### src/rtl/apb_arbiter.sv
// apb_arbiter: round-robin sharing of one APB master port among NREQ requesters,
// with a PREADY timeout that forces an error completion on a hung slave.
module apb_arbiter #(
  parameter int NREQ = 4,
  parameter int AW   = 32,
  parameter int DW   = 32,
  parameter int TMO  = 16
) (
  input  logic               pclk,
  input  logic               preset,
  input  logic [NREQ-1:0]    req_i,
  input  logic [NREQ-1:0]    req_write_i,
  input  logic [NREQ*AW-1:0] req_addr_i,
  input  logic [NREQ*DW-1:0] req_wdata_i,
  output logic [NREQ-1:0]    done_o,
  output logic [DW-1:0]      rsp_rdata_o,
  output logic               rsp_err_o,
  output logic               psel,
  output logic               penable,
  output logic               pwrite,
  output logic [AW-1:0]      paddr,
  output logic [DW-1:0]      pwdata,
  input  logic [DW-1:0]      prdata,
  input  logic               pready,
  input  logic               pslverr
);
  localparam int IW = NREQ > 1 ? $clog2(NREQ) : 1;
  localparam int CW = $clog2(TMO + 2);
  typedef enum logic [1:0] {IDLE, SETUP, ACCESS} state_t;
  state_t        state_q, state_d;
  logic [IW-1:0] ptr_q, ptr_d, win_q, win_d, pick;
  logic [CW-1:0] cnt_q, cnt_d;
  logic          psel_q, psel_d, penable_q, penable_d, pwrite_q, pwrite_d;
  logic [AW-1:0] paddr_q, paddr_d;
  logic [DW-1:0] pwdata_q, pwdata_d;
  logic          tmo_hit, fin;
  int            j;
  // Scan downward so the last hit written is the first set bit at or above the pointer.
  always_comb begin
    pick = ptr_q;
    j = 0;
    for (int i = NREQ - 1; i >= 0; i--) begin
      j = (int'(ptr_q) + i) % NREQ;
      if (req_i[IW'(j)]) pick = IW'(j);
    end
  end
  assign tmo_hit     = (TMO != 0) && state_q == ACCESS && !pready && cnt_q == CW'(TMO - 1);
  assign fin         = state_q == ACCESS && (pready || tmo_hit);
  assign done_o      = fin ? (NREQ'(1) << win_q) : '0;
  assign rsp_err_o   = fin && (!pready || pslverr);
  assign rsp_rdata_o = (fin && pready && !pwrite_q) ? prdata : '0;
  always_comb begin
    state_d   = state_q;
    ptr_d     = ptr_q;
    win_d     = win_q;
    cnt_d     = cnt_q;
    psel_d    = psel_q;
    penable_d = penable_q;
    pwrite_d  = pwrite_q;
    paddr_d   = paddr_q;
    pwdata_d  = pwdata_q;
    case (state_q)
      IDLE: if (|req_i) begin
        state_d  = SETUP;
        win_d    = pick;
        psel_d   = 1'b1;
        pwrite_d = req_write_i[pick];
        paddr_d  = req_addr_i[int'(pick)*AW +: AW];
        pwdata_d = req_wdata_i[int'(pick)*DW +: DW];
      end
      SETUP: begin
        state_d   = ACCESS;
        penable_d = 1'b1;
        cnt_d     = '0;
      end
      ACCESS: if (fin) begin
        state_d   = IDLE;
        psel_d    = 1'b0;
        penable_d = 1'b0;
        ptr_d     = win_q == IW'(NREQ - 1) ? '0 : win_q + 1'b1;
      end else begin
        cnt_d = cnt_q + 1'b1;
      end
      default: state_d = IDLE;
    endcase
  end
  always_ff @(posedge pclk or posedge preset) begin
    if (preset) begin
      state_q   <= IDLE;
      ptr_q     <= '0;
      win_q     <= '0;
      cnt_q     <= '0;
      psel_q    <= 1'b0;
      penable_q <= 1'b0;
      pwrite_q  <= 1'b0;
      paddr_q   <= '0;
      pwdata_q  <= '0;
    end else begin
      state_q   <= state_d;
      ptr_q     <= ptr_d;
      win_q     <= win_d;
      cnt_q     <= cnt_d;
      psel_q    <= psel_d;
      penable_q <= penable_d;
      pwrite_q  <= pwrite_d;
      paddr_q   <= paddr_d;
      pwdata_q  <= pwdata_d;
    end
  end
  assign psel    = psel_q;
  assign penable = penable_q;
  assign pwrite  = pwrite_q;
  assign paddr   = paddr_q;
  assign pwdata  = pwdata_q;
endmodule
### config.mk
export PLATFORM = ihp-sg13g2
export DESIGN_NAME = apb_arbiter
export DESIGN_NICKNAME = d
export VERILOG_FILES = /design/src/rtl/apb_arbiter.sv
export SDC_FILE = /design/constraint.sdc
export NUM_CORES = 1
export LEC_CHECK = 0
export ABC_AREA = 1
export BUFFER_PORTS_ARGS = -buffer_cell sg13g2_buf_1
export CAP_MARGIN = 20
export CORE_ASPECT_RATIO = 1.2
export CORE_MARGIN = 20
export CORE_UTILIZATION = 43
export DETAILED_ROUTE_END_ITERATION = 6
export GPL_TIMING_DRIVEN = 1
export PLACE_DENSITY = 0.8
export REMOVE_ABC_BUFFERS = 1
export SKIP_CTS_REPAIR_TIMING = 1
export SLEW_MARGIN = 20
export SYNTH_ARGS = -nofsm -noshare
export SYNTH_HDL_FRONTEND = slang
export SYNTH_SLANG_ARGS = --single-unit
### constraint.sdc
create_clock -name pclk -period 1.8 [get_ports pclk]
set_input_delay 0.36 -clock pclk [delete_from_list [all_inputs] [get_ports pclk]]
set_output_delay 0.36 -clock pclk [all_outputs]
set_load 0.005 [all_outputs]
### ihp-sg13g2_excerpts/config.mk
# From ihp-sg13g2/config.mk (excerpt)
# The design's config.mk overrides what is set with ?=.
export DONT_USE_CELLS += \
sg13g2_lgcp_1 \
sg13g2_sighold \
sg13g2_slgcp_1 \
sg13g2_dfrbp_2
export MIN_ROUTING_LAYER    ?= Metal2
export MAX_ROUTING_LAYER    ?= Metal5
### ihp-sg13g2_excerpts/tech.lef
# From ihp-sg13g2/lef/sg13g2_tech.lef (excerpt)
LAYER Metal1
  TYPE ROUTING ;
  DIRECTION HORIZONTAL ;
  PITCH 0.42 ;
  WIDTH 0.16 ;
END Metal1
LAYER Metal2
  TYPE ROUTING ;
  DIRECTION VERTICAL ;
  PITCH 0.48 ;
  WIDTH 0.20 ;
END Metal2
LAYER Metal3
  TYPE ROUTING ;
  DIRECTION HORIZONTAL ;
  PITCH 0.42 ;
  WIDTH 0.20 ;
END Metal3
LAYER Metal4
  TYPE ROUTING ;
  DIRECTION VERTICAL ;
  PITCH 0.48 ;
  WIDTH 0.20 ;
END Metal4
LAYER Metal5
  TYPE ROUTING ;
  DIRECTION HORIZONTAL ;
  PITCH 0.42 ;
  WIDTH 0.20 ;
END Metal5
# From ihp-sg13g2/lef/sg13g2_stdcell.lef (excerpt)
SITE CoreSite
  CLASS CORE ;
  SIZE 0.48 BY 3.78 ;
END CoreSite
### ihp-sg13g2_excerpts/setRC.tcl
# From ihp-sg13g2/setRC.tcl (excerpt)
# Resistance in kohm and capacitance in pF, per um of wire. Final timing uses extracted values instead.
set_layer_rc -layer Metal2 -resistance 2.53519E-03 -capacitance 1.69121E-04
set_layer_rc -layer Metal3 -resistance 1.54329E-03 -capacitance 1.82832E-04
set_layer_rc -layer Metal4 -resistance 6.31424E-04 -capacitance 1.66454E-04
set_layer_rc -layer Metal5 -resistance 6.84051E-04 -capacitance 8.57431E-05
set_wire_rc -signal -resistance 2.07259E-03 -capacitance 1.73072E-04
set_wire_rc -clock -resistance 2.48603E-03 -capacitance 1.44812E-04
### ihp-sg13g2_excerpts/cells.lib
/* Parts of the Liberty data used for synthesis and timing (excerpt, values as in the source).
   Cells: for some kinds of gate, the type with the most total area after synthesis (run 1). Some
   cells of the worst setup path after synthesis (run 1) are included. Some of that path's arcs have
   their delay table, with only the index points near the path's slews and loads. The other tables
   are samples, cut to their first index points. Other cells, attributes and tables are omitted. */
/* ihp-sg13g2/lib/sg13g2_stdcell_typ_1p20V_25C.lib */
library (sg13g2_stdcell_typ_1p20V_25C) {
  delay_model : table_lookup;
  capacitive_load_unit (1,pf);
  leakage_power_unit : "1pW";
  time_unit : "1ns";
  voltage_unit : "1V";
  nom_temperature : 25;
  nom_voltage : 1.2;
  operating_conditions (sg13g2_stdcell_typ_1p20V_25C) {
    process : 1;
    temperature : 25;
    voltage : 1.2;
  }
  lu_table_template (TIMING_DELAY_7x7ds1) {
    variable_1 : input_net_transition;
    variable_2 : total_output_net_capacitance;
  }
  power_lut_template (passive_POWER_7x1ds1) {
    variable_1 : input_transition_time;
  }
  cell (sg13g2_a21oi_1) {
    area : 9.072;
    cell_leakage_power : 114.477;
    pin (Y) {
      direction : "output";
      function : "!((A1*A2)+B1)";
    }
    pin (A1) {
      direction : "input";
      capacitance : 0.00301392;
    }
    pin (A2) {
      direction : "input";
      capacitance : 0.00304949;
    }
    pin (B1) {
      direction : "input";
      capacitance : 0.00287829;
    }
  }
  cell (sg13g2_buf_2) {
    area : 9.072;
    pin (X) {
      direction : "output";
      function : "A";
      timing () {
        related_pin : "A";
        timing_sense : positive_unate;
        timing_type : combinational;
        cell_rise (TIMING_DELAY_7x7ds1) {
          index_1 ("0.0186, 0.0966");
          index_2 ("0.001, 0.0468");
          values ( \
            "0.0560683, 0.126202", \
            "0.0935084, 0.164723" \
          );
        }
      }
    }
    pin (A) {
      direction : "input";
      capacitance : 0.00261926;
    }
  }
  cell (sg13g2_dfrbpq_1) {
    area : 48.9888;
    cell_leakage_power : 510.516;
    pin (Q) {
      direction : "output";
      function : "IQ";
    }
    pin (CLK) {
      direction : "input";
      capacitance : 0.00276968;
      internal_power () {
        rise_power (passive_POWER_7x1ds1) {
          index_1 ("0.0186, 0.0966, 0.174");
          values ( \
            "0.0110468, 0.0106605, 0.0106869" \
          );
        }
      }
    }
    pin (D) {
      direction : "input";
      capacitance : 0.00141962;
    }
    pin (RESET_B) {
      direction : "input";
      capacitance : 0.00508666;
    }
    ff (IQ,IQN) {
      clear : "RESET_B'";
      clocked_on : "CLK";
      next_state : "D";
    }
  }
  cell (sg13g2_nand2_1) {
    area : 7.2576;
    cell_leakage_power : 81.2456;
    pin (Y) {
      direction : "output";
      function : "!(A*B)";
      timing () {
        related_pin : "A";
        timing_sense : negative_unate;
        timing_type : combinational;
        cell_rise (TIMING_DELAY_7x7ds1) {
          index_1 ("0.0186, 0.0966, 0.174");
          index_2 ("0.001, 0.0234, 0.039");
          values ( \
            "0.022718, 0.0868603, 0.130096", \
            "0.0437056, 0.129513, 0.174291", \
            "0.0541793, 0.163308, 0.213434" \
          );
        }
      }
    }
    pin (A) {
      direction : "input";
      capacitance : 0.00288593;
    }
    pin (B) {
      direction : "input";
      capacitance : 0.00297812;
    }
  }
  cell (sg13g2_nand3_1) {
    area : 9.072;
    pin (Y) {
      direction : "output";
      function : "!(A*B*C)";
      timing () {
        related_pin : "A";
        timing_sense : negative_unate;
        timing_type : combinational;
        cell_rise (TIMING_DELAY_7x7ds1) {
          index_1 ("0.0186, 0.0966");
          index_2 ("0.001, 0.0234");
          values ( \
            "0.0256186, 0.0893872", \
            "0.0492942, 0.132368" \
          );
        }
      }
      timing () {
        related_pin : "B";
        timing_sense : negative_unate;
        timing_type : combinational;
        cell_fall (TIMING_DELAY_7x7ds1) {
          index_1 ("0.0186, 0.0966");
          index_2 ("0.001, 0.0234");
          values ( \
            "0.0533148, 0.188643", \
            "0.0793009, 0.223065" \
          );
        }
      }
    }
    pin (A) {
      direction : "input";
      capacitance : 0.00287977;
    }
    pin (B) {
      direction : "input";
      capacitance : 0.00300949;
    }
    pin (C) {
      direction : "input";
      capacitance : 0.00297917;
    }
  }
  cell (sg13g2_nor2b_1) {
    area : 9.072;
    cell_leakage_power : 130.258;
    pin (Y) {
      direction : "output";
      function : "!(A+!B_N)";
    }
    pin (A) {
      direction : "input";
      capacitance : 0.00292348;
    }
    pin (B_N) {
      direction : "input";
      capacitance : 0.00226593;
    }
  }
  cell (sg13g2_nor2b_2) {
    area : 12.7008;
    pin (Y) {
      direction : "output";
      function : "!(A+!B_N)";
      timing () {
        related_pin : "B_N";
        timing_sense : positive_unate;
        timing_type : combinational;
        cell_rise (TIMING_DELAY_7x7ds1) {
          index_1 ("0.0186, 0.0966, 0.174");
          index_2 ("0.001, 0.0468, 0.078");
          values ( \
            "0.0785573, 0.213982, 0.30378", \
            "0.116584, 0.252127, 0.34221", \
            "0.14183, 0.278166, 0.368214" \
          );
        }
      }
    }
    pin (A) {
      direction : "input";
      capacitance : 0.00567165;
    }
    pin (B_N) {
      direction : "input";
      capacitance : 0.00268047;
    }
  }
}
The excerpt's cells in the synthesized netlist (run 1):

Cells by type
* dfrbpq_1: number 78, area of all instances 3821.1 µm²
* nand2_1: number 246, area of all instances 1785.4 µm²
* nor2b_1: number 174, area of all instances 1578.5 µm²
* nand3_1: number 135, area of all instances 1224.7 µm²
* a21oi_1: number 74, area of all instances 671.3 µm²
* buf_2: number 21, area of all instances 190.5 µm²
* nor2b_2: number 1, area of all instances 12.7 µm²
* types not in the excerpt (16): number 202, area of all instances 1932.3 µm²
* all cells: number 931, area of all instances 11216.6 µm²

Cell delays on the worst setup path before layout (run 1):

No wires, ideal clock.

* path type: input-to-reg
* arrival at the input port: 0.3600 ns

Arc by arc
* nand2_1: arc B->Y, edges fall->rise, input slew 0.0000 ns, load 0.0060 pF, arc delay 0.0337 ns
* nand2_1: arc B->Y, edges rise->fall, input slew 0.0364 ns, load 0.0055 pF, arc delay 0.0598 ns
* nand2_2: arc B->Y, edges fall->rise, input slew 0.0446 ns, load 0.0086 pF, arc delay 0.0446 ns
* nor2b_2: arc B_N->Y, edges rise->rise, input slew 0.0374 ns, load 0.0060 pF, arc delay 0.1024 ns
* nand2_2: arc B->Y, edges rise->fall, input slew 0.0473 ns, load 0.0057 pF, arc delay 0.0530 ns
* nand3_1: arc A->Y, edges fall->rise, input slew 0.0346 ns, load 0.0027 pF, arc delay 0.0355 ns
* buf_2: arc A->X, edges rise->rise, input slew 0.0393 ns, load 0.0170 pF, arc delay 0.0905 ns
* nand2_2: arc B->Y, edges rise->fall, input slew 0.0466 ns, load 0.0136 pF, arc delay 0.0708 ns
* buf_8: arc A->X, edges fall->fall, input slew 0.0552 ns, load 0.0508 pF, arc delay 0.0982 ns
* buf_8: arc A->X, edges fall->fall, input slew 0.0354 ns, load 0.0284 pF, arc delay 0.0808 ns
* nand2_1: arc A->Y, edges fall->rise, input slew 0.0267 ns, load 0.0031 pF, arc delay 0.0312 ns
* nand3_1: arc B->Y, edges rise->fall, input slew 0.0310 ns, load 0.0028 pF, arc delay 0.0687 ns
* nand2_1: arc A->Y, edges fall->rise, input slew 0.0572 ns, load 0.0014 pF, arc delay 0.0345 ns

* arrival time: 1.1635 ns
* required time: 1.6825 ns
* setup slack: 0.5190 ns

==> metrics, run 1 <==
outcome complete, but fails checks; failing checks fanout limit; post-synthesis sequential area ratio 0.341; post-synthesis xor/xnor area fraction 0.00129; DRT Wirelength 36000 um; Peak VDD IR 0.0225 V; Diodes inserted 0; Design Power 12.4 mW; Core Area 25500 sq um; first-pass GRT wire length 53600 um; setup violators final 0; Max Cap Viol 0; area leader, netlist dfrbpq_1; simple-gate share of the synthesized area 0.504; # nets final 1723; RSZ-0062 raised after global routing no; post-route ant nets 0; Congestion Overflow GR 0; die area 40700 sq um; latest clock arrival within the worst-skew pair 0.29 ns; H-tree Lvls 4; required time of the critical path 1.44 ns; Final Cycle Share 0.937; Slew @ Worst Pin 0.255 ns; Yosys warnings 1; Critical Path Start Type flip-flop; total track usage 0.117; Max-slew headroom 0.898; max-slew violations 0; power density cells just over 800 nW/um^2; most frequent cell after synthesis nand2_1; Remaining DRCs 0; Tap Count 0; Design Area, Final 15200 sq um; share of the synthesized area in the top cell type 0.341; row cnt 46; DRT iter0 DRCs 391; TritonCTS clock tree built; Clock Pin Slew Worst Setup and Hold Paths 0.03 ns; multiplexer share of the synthesized area 0; Detail Route Metal4 WL 1170 um; fmax ~600 MHz; RD Place Congestion 0.707; Most used DFF post-synth dfrbpq_1; synthesized cell area 11200 sq um; pin count of the biggest net entering global routing 17; clock tree buffer depth 2; pins over their fanout limit 1; Yosys cell types 23; Fillers about 1500; initial core utilization 0.439; Post-synth top cells nand2_1 (246), nor2b_1 (174), nand3_1 (135); I/O Buffers slightly above 400; Vias roughly 7400; initial antenna violation count 0; CP Class reg -> out; min Tclk post-route 1.69 ns; detailed placement HPWL about 31000 um; wire per inst 25.3 um; register bit total from synthesis 78; Syn Area/Cell 12.0 sq um; final hold vios 0; Compound-Gate Fraction of Synth Area 0.0644; WL Metal2 18500 um; top-level port count 404; largest family of logic cells by synthesized area simple AND/OR/NAND/NOR gates; Via density 5.23; die height around 220 um; CP arrival about 1.3 ns; Synth area leaders dfrbpq_1 (34%), nand2_1 (16%), nor2b_1 (14%); clk_skew between 0.0015 and 0.002 ns; area occupied by multi-input gates 6390 sq um; CTS Sinks 78; layout cell share with drive strength beyond 1 0.0408; DR WL Metal3 16300 um; TritonCTS buffer count 17; HP Class reg -> reg; Storage cell area about 3800 sq um; drt first pass iters 4; Cell Area, Placed approximately 14000 sq um; crit-path max FO 7; static leakage 714 nW; crit path capture type output pin; CTS Root Cell buf_8; P&R area growth vs syn 35.8%; vias in the first global route ~7400; post-synthesis cell count 931; width of the die 187 um
==> metrics by stage <==
step / utilization / std cells / setup slack [ns] / hold slack [ns] / setup TNS (ns)
2_1_floorplan: - / 860 / -2.43 / 0.255 / -173.25
3_5_place_dp: 0.566 / 1401 / 0.102 / 0.268 / 0
3_3_place_gp: 0.565 / 1400 / 0.130 / 0.269 / 0
6_report: 0.596 / 1423 / 0.114 / 0.275 / 0
5_1_grt: 0.596 / 1423 / 0.0115 / 0.299 / 0
4_1_cts: 0.595 / 1420 / 0.0615 / 0.278 / 0
==> state kept, by name (all words and copies together), names as in the netlist <==
| register | flops |
|---|---|
| win_q | 2 |
| ptr_q | 2 |
| penable | 1 |
| paddr | 32 |
| psel | 1 |
| pwrite | 1 |
| cnt_q | 5 |
| state_q | 2 |
| pwdata | 32 |
==> layout make-up <==
class	count	share of cell area
multi-input combinational	760	0.419
inverter	22	0.00822
sequential	78	0.251
clock buffer	17	0.0492
clock inverter	2	0.000715
timing repair buffer	544	0.272
==> power breakdown <==
| group | switching [mW] | internal, mW |
|---|---|---|
| logic | 4.01 | 2.63 |
| clock network | 0.559 | 1.33 |
| registers | 0.285 | 3.62 |
| total | 4.86 | 7.59 |
==> critical path, stage by stage, from the launching register on <==
cell and delay [ns]:
dfrbpq_1 0.20, inv_1 0.05, nor2_1 0.17, nand3b_1 0.20, buf_2 0.14, buf_1 0.12
nor2b_1 0.07, buf_1 0.09
==> logic make-up after synthesis <==
kind of cell / Yosys count
DFF: 78
AOI/OAI and AO/OA: 79
xor gates and xnor gates: 1
and+or+nand+nor: 680
buffers and inverters: 93
==> per-layer routing <==
layer	GRT usage	vias to the layer above	part of all wire
Metal1	-	4003	-
Metal4	0.00536	0	0.033
Metal5	0	-	0
Metal2	0.291	3261	0.51
Metal3	0.183	172	0.45
==> final timing paths <==
kind / startpoint / to / slack [ns] / cells past startpoint
setup reg to reg: ptr_q[0] / paddr[24] / 0.18 / 15
hold / removal: cnt_q[4] / cnt_q[4] / 0.28 / 2
min in group asynchronous: preset / paddr[9] / 0.49 / 2
hold reg to reg: cnt_q[4] / cnt_q[4] / 0.28 / 2
setup / recovery: state_q[1] / rsp_rdata_o[8] / 0.11 / 7
max in group asynchronous: preset / pwdata[22] / 0.81 / 4
==> placed cells by master (no fill, tap or decap) <==
master / count
nor2b_1: 174
nor3_1: 5
o21ai_1: 4
nand2b_1: 55
nand4_1: 1
nand3b_1: 1
a21oi_2: 1
buf_4: 3
a21oi_1: 74
nand2_2: 7
nor4_1: 1
dfrbpq_1: 78
buf_2: 19
nor2b_2: 1
buf_16: 16
nor2_2: 1
nand2_1: 245
nand3_1: 135
buf_1: 514
inv_4: 1
xnor2_1: 1
buf_8: 9
nor2_1: 54
inv_1: 23
No activity file was read; power rests on OpenSTA's default activity.
==> run 2, diff against run 1 <==
--- a/config.mk
+++ b/config.mk
@@ -8,9 +8,10 @@
 export ABC_AREA = 1
 export BUFFER_PORTS_ARGS = -buffer_cell sg13g2_buf_1
 export CAP_MARGIN = 20
-export CORE_ASPECT_RATIO = 1.2
+export CORE_ASPECT_RATIO = 0.6
 export CORE_MARGIN = 20
 export CORE_UTILIZATION = 43
+export CTS_CLUSTER_SIZE = 8
 export DETAILED_ROUTE_END_ITERATION = 6
 export GPL_TIMING_DRIVEN = 1
 export PLACE_DENSITY = 0.8
==> run 2 against run 1 <==
Effect of this change:
- the run still ends with fanout limit unresolved
- combinational power increased by 6.8%
- register-to-register slack better by 0.04 ns
- design area is 1.3% higher
- total power rose by 3.9%
- fmax increased by 2.3%
- setup slack gained 0.038 ns
- global-route usage is 0.078 points lower
- first-iteration DRC count shrank 1.0%
- utilization up 1.6 points
- wire length increased by 2.6%
- clock power hardly changed
- clock skew up 0.0068 ns
- critical path type unchanged
- largest power group unchanged
- highest routed layer is now Metal5
==> metrics, run 2 (synthesis results as in run 1) <==
Slew @ Worst Pin 0.312 ns (+0.0567 ns); detailed placement HPWL 32100 um (+2.0%); Tap Count 0 (unchanged); DRT Wirelength 36900 um (+2.6%); CP arrival 1.29 ns (-0.04 ns); # nets final 1725 (+0.12%); die area 41000 sq um (+0.91%); outcome complete, but fails checks; TritonCTS buffer count 17 (unchanged); Max Cap Viol 0 (unchanged); Critical Path Start Type flip-flop; CP Cell Sequence inv_1 -> nor2_1 -> nand3b_1 -> buf_4 -> buf_4 -> buf_1 -> nor2b_1 -> buf_1; wire per inst 25.9 um (+2.5%); initial antenna violation count 0 (unchanged); Worst Hold Launch cnt_q[4]; H-tree Lvls 4 (unchanged); first-pass GRT wire length 54000 um (+0.66%); Internal 7.90 mW (+4.1%); Detail Route Metal4 WL 831 um (-29%); CTS Root Cell buf_8; sw frac 0.389 (-0.00131); clock tree buffer depth 2 (unchanged); DRT iter0 DRCs 387 (-1.0%); CP max stage delay 0.18 ns (-0.02 ns); Net Switching 5.03 mW (+3.6%); Peak VDD IR 0.0145 V (-36%); final hold vios 0 (unchanged); I/O Buffers 403 (unchanged); critical path's top delay family buffers and inverters; most common cell after layout, fill and taps aside buf_1; Congestion Overflow GR 0 (unchanged); P&R area growth vs syn 37.5%; CTS Sinks 78 (unchanged); drt first pass iters 5 (+1); latest clock arrival within the worst-skew pair 0.30 ns (about the same); CP Class reg -> out; Fillers 1441 (-5.9%); TritonCTS clock tree built; Design Power 12.9 mW (+3.9%); pin count of the biggest net entering global routing 17 (unchanged); pins over their fanout limit 1 (unchanged); fmax 607 MHz (+2.3%); required time of the critical path 1.44 ns (about the same); RD Place Congestion 0.642 (-9.2%); min Tclk post-route 1.65 ns (-0.0382 ns); clock share of power 0.147 (-0.005); Critical Path Start state_q[1]; max-slew violations 0 (unchanged); HP Class reg -> reg; sequential power share 0.304 (-0.010); Comb power frac 0.549 (+0.015); reg2reg start ptr_q[0]; hold path depth 2 (unchanged); critical path buffer and inverter count 5 (+1); DR WL Metal3 17800 um (+9.3%); Final Cycle Share 0.916 (-0.0212); Diodes inserted 0 (unchanged); static leakage 698 nW (-2.2%); Via density 5.34 (+2.1%); Critical Path Stages 8 (+1); die height 165 um (-24%); failing checks fanout limit; Remaining DRCs 0 (unchanged); most frequent cells in the layout buf_1 (502), nand2_1 (245), nor2b_1 (174); width of the die 249 um (+33%); Core Area 25200 sq um (-1.3%); power density cells 839 nW/um^2 (+2.6%); slowest CP cell dfrbpq_1; clk_skew 0.00837 ns (+0.00682 ns); top-level port count 404 (unchanged); total track usage 0.116 (-0.000782); Clock Pin Slew Worst Setup and Hold Paths 0.03 ns (about the same); crit-path max FO 8 (+1); Fin Setup TNS 0 ns (unchanged); initial core utilization 0.445 (+0.00595); crit path capture type output pin; worst-case reg-to-reg path depth 14 (-1); WL Metal2 18200 um (-1.8%); RSZ-0062 raised after global routing no; post-route ant nets 0 (unchanged); layout cell share with drive strength beyond 1 0.0512 (+0.0105); Max-slew headroom 0.876 (-0.0226); row cnt 32 (-30%); setup violators final 0 (unchanged); vias in the first global route 7821 (+5.6%); Vias 7604 (+2.3%)
-- run 2: cell types whose count changed in the layout (fill, tap and decap cells not counted), sizes merged --
cell	change
buf	+2
-- run 2: power groups by stage --
stage / clock network, mW / registers, mW / logic, mW
floorplan: 0 / 3.88 / 3.47
global placement: 0 / 3.93 / 6.78
detailed placement: 0 / 3.93 / 6.95
CTS: 1.92 / 3.93 / 6.98
global route: 1.98 / 3.99 / 7.97
finish: 1.90 / 3.93 / 7.10
-- run 2: cell type report --
cell class / instances / area, sq um / area share
multi-input combinational: 760 / 6390 / 0.414
clock inverter: 2 / 10.9 / 0.000706
clock buffer: 17 / 749 / 0.0486
timing repair buffer: 546 / 4320 / 0.280
sequential: 78 / 3820 / 0.248
inverter: 22 / 125 / 0.00812
-- run 2: per-stage QoR --
| step | setup WS [ns] | instance area (sq um) | utilization | std cells | hold slack [ns] |
|---|---|---|---|---|---|
| floorplan | -2.43 | 10300 | - | 860 | 0.255 |
| global placement | 0.0963 | 14600 | 0.579 | 1400 | 0.268 |
| detailed placement | 0.0690 | 14600 | 0.579 | 1400 | 0.267 |
| CTS | 0.0375 | 15300 | 0.609 | 1419 | 0.275 |
| global route | 0.00804 | 15400 | 0.612 | 1425 | 0.293 |
| finish | 0.152 | 15400 | 0.612 | 1425 | 0.274 |
-- run 2: worst paths after layout --
path / end / slack, ns
worst max-delay path: rsp_rdata_o[28] / 0.15
worst min-delay path: cnt_q[4] / 0.27
worst max register to register: pwdata[25] / 0.22
worst min register to register: cnt_q[4] / 0.27
max in group asynchronous: paddr[27] / 0.93
min in group asynchronous: pwdata[13] / 0.50
-- run 2: worst min-delay path: stages, from the launching register on --
cell      delay [ns]
dfrbpq_1        0.16
inv_1           0.04
nor2_1          0.04
-- run 2: layer usage --
metal / vias to the layer above / GRT usage / share of wire
Metal5: - / 0 / 0.0032
Metal4: 12 / 0.000775 / 0.023
Metal3: 166 / 0.206 / 0.48
Metal2: 3407 / 0.263 / 0.49
Metal1: 4019 / - / -
==> run 3, diff against run 2 <==
--- a/config.mk
+++ b/config.mk
@@ -7,14 +7,14 @@
 export LEC_CHECK = 0
 export ABC_AREA = 1
 export BUFFER_PORTS_ARGS = -buffer_cell sg13g2_buf_1
-export CAP_MARGIN = 20
 export CORE_ASPECT_RATIO = 0.6
 export CORE_MARGIN = 20
 export CORE_UTILIZATION = 43
 export CTS_CLUSTER_SIZE = 8
 export DETAILED_ROUTE_END_ITERATION = 6
-export GPL_TIMING_DRIVEN = 1
+export GPL_TIMING_DRIVEN = 0
 export PLACE_DENSITY = 0.8
+export RECOVER_POWER = 50
 export REMOVE_ABC_BUFFERS = 1
 export SKIP_CTS_REPAIR_TIMING = 1
 export SLEW_MARGIN = 20
==> run 3 against run 2 <==
Effect of this change:
- die area unchanged
- worst hold slack better by 0.0061 ns
- critical endpoint is now pwdata[9]
- the flow still finishes with violations (fanout limit)
- non-clock buffer count is 24 lower
==> metrics, run 3 (synthesis results as in run 1) <==
outcome complete, but fails checks; failing checks fanout limit; fmax 593 MHz (-2.3%); CP Class reg -> reg; DRT Wirelength 39600 um (+7.2%); Clock Pin Slew Worst Setup and Hold Paths 0.03 ns (about the same); worst hold slack 0.281 ns (+0.00613 ns); most common cell after layout, fill and taps aside buf_1; critical path buffer and inverter count 5 (unchanged); first-pass GRT wire length 56700 um (+5.0%); Diodes inserted 0 (unchanged); latest clock arrival within the worst-skew pair 0.30 ns (about the same); CP arrival 1.86 ns (+0.57 ns); Tap Count 0 (unchanged); row cnt 32 (unchanged); slowest CP cell dfrbpq_2; width of the die 249 um (unchanged); Fin Setup TNS 0 ns (unchanged); CP max stage delay 0.20 ns (+0.02 ns); Critical Path Start Type flip-flop; crit path capture type flip-flop; uppermost layer routed Metal5; Via density 5.39 (+1.0%); min Tclk post-route 1.69 ns (+0.0381 ns); TritonCTS clock tree built; clock tree buffer depth 2 (unchanged); initial core utilization 0.445 (unchanged); HP Class reg -> reg; I/O Buffers 403 (unchanged); Max Cap Viol 0 (unchanged); max-slew violations 0 (unchanged); detailed placement HPWL 33400 um (+4.1%); pins over their fanout limit 1 (unchanged); Slew @ Worst Pin 0.278 ns (-0.0339 ns); drt first pass iters 4 (-1); CTS Root Cell buf_8; crit-path max FO 8 (unchanged); Core Area 25200 sq um (unchanged); layout cell share with drive strength beyond 1 0.0571 (+0.00587); TritonCTS buffer count 17 (unchanged); H-tree Lvls 4 (unchanged); top-level port count 404 (unchanged); Final Cycle Share 0.937 (+0.0212); final hold vios 0 (unchanged); power density cells 850 nW/um^2 (+1.4%); Vias 7553 (-0.67%); CP Cell Sequence buf_8 -> xnor2_1 -> nand2_2 -> nand3_1 -> nand2_2 -> buf_4 -> buf_1 -> buf_2 -> buf_2 -> nor2b_1 -> a21oi_1 -> nand2_1 -> nand3_1 -> nand2_1; CTS Sinks 78 (unchanged); initial antenna violation count 0 (unchanged); WL Metal2 20000 um (+10%); RD Place Congestion 0.642 (unchanged); die area 41000 sq um (unchanged); Remaining DRCs 0 (unchanged); # nets final 1701 (-1.4%); P&R area growth vs syn 35.1%; pin count of the biggest net entering global routing 17 (unchanged); DR WL Metal3 18400 um (+3.3%); critical path's top delay family buffers and inverters; vias in the first global route 7802 (-0.24%); required time of the critical path 1.97 ns (+0.53 ns); Congestion Overflow GR 0 (unchanged); static leakage 706 nW (+1.2%); Peak VDD IR 0.0151 V (+4.2%); die height 165 um (unchanged); DRT iter0 DRCs 425 (+9.8%); wire per inst 28.2 um (+9.0%); Max-slew headroom 0.889 (+0.0135); RSZ-0062 raised after global routing yes; total track usage 0.123 (+0.00720); setup violators final 0 (unchanged); clk_skew 0.00735 ns (-0.00103 ns); post-route ant nets 0 (unchanged); most frequent cells in the layout buf_1 (475), nand2_1 (243), nor2b_1 (174); Detail Route Metal4 WL 1100 um (+32%)
run 3: cell count changes in the layout (fill, tap and decap cells not counted), moves of 2 or more:
| cell | previous run | this run |
|---|---|---|
| buf_1 | 502 | 475 |
| nand2_2 | 7 | 9 |
| nand2_1 | 245 | 243 |
| buf_2 | 19 | 31 |
| buf_8 | 17 | 9 |
run 3: stage by stage:
step / worst slack [ns] / utilization / total power, mW / std cells / area (sq um)
6_report: 0.114 / 0.601 / 12.9 / 1401 / 15200
5_1_grt: -0.0287 / 0.601 / 13.8 / 1401 / 15200
4_1_cts: -0.647 / 0.591 / 12.3 / 1401 / 14900
3_5_place_dp: -0.634 / 0.560 / 10.4 / 1382 / 14100
3_3_place_gp: -5.69 / 0.526 / 8.54 / 1263 / 13300
2_1_floorplan: -2.43 / - / 7.36 / 860 / 10300
run 3: power breakdown:
group / total [mW] / internal (mW) / switching [mW]
clock network: 1.93 / 1.33 / 0.600
logic: 7.04 / 2.68 / 4.36
registers: 3.91 / 3.62 / 0.285
run 3: tightest hold or removal path, cell delays in order (launching register included):
cell and delay, ns:
dfrbpq_1 0.17, inv_1 0.04, nor2_1 0.04
run 3: layout make-up:
cell class	instances	area [sq um]
inverters	22	125
clock inverters	2	10.9
flip-flops and latches	78	3820
clock buffers	17	749
fillers	1480	10000
multi-input cells	760	6410
repair buffers	522	4030
run 3: path summary, 6_finish.rpt:
check	from	endpoint	slack, ns	cells after the start
max reg2reg	ptr_q[0]	pwdata[9]	0.11	14
min	cnt_q[4]	cnt_q[4]	0.28	2
min in group asynchronous	preset	pwdata[27]	0.63	4
min reg2reg	cnt_q[4]	cnt_q[4]	0.28	2
max in group asynchronous	preset	paddr[11]	0.80	5
max	ptr_q[0]	pwdata[9]	0.11	14
run 3: metal layers:
| metal | vias up | track usage |
|---|---|---|
| Metal2 | 3381 | 0.288 |
| Metal5 | - | 0 |
| Metal3 | 211 | 0.210 |
| Metal1 | 3955 | - |
| Metal4 | 6 | 0.00354 |
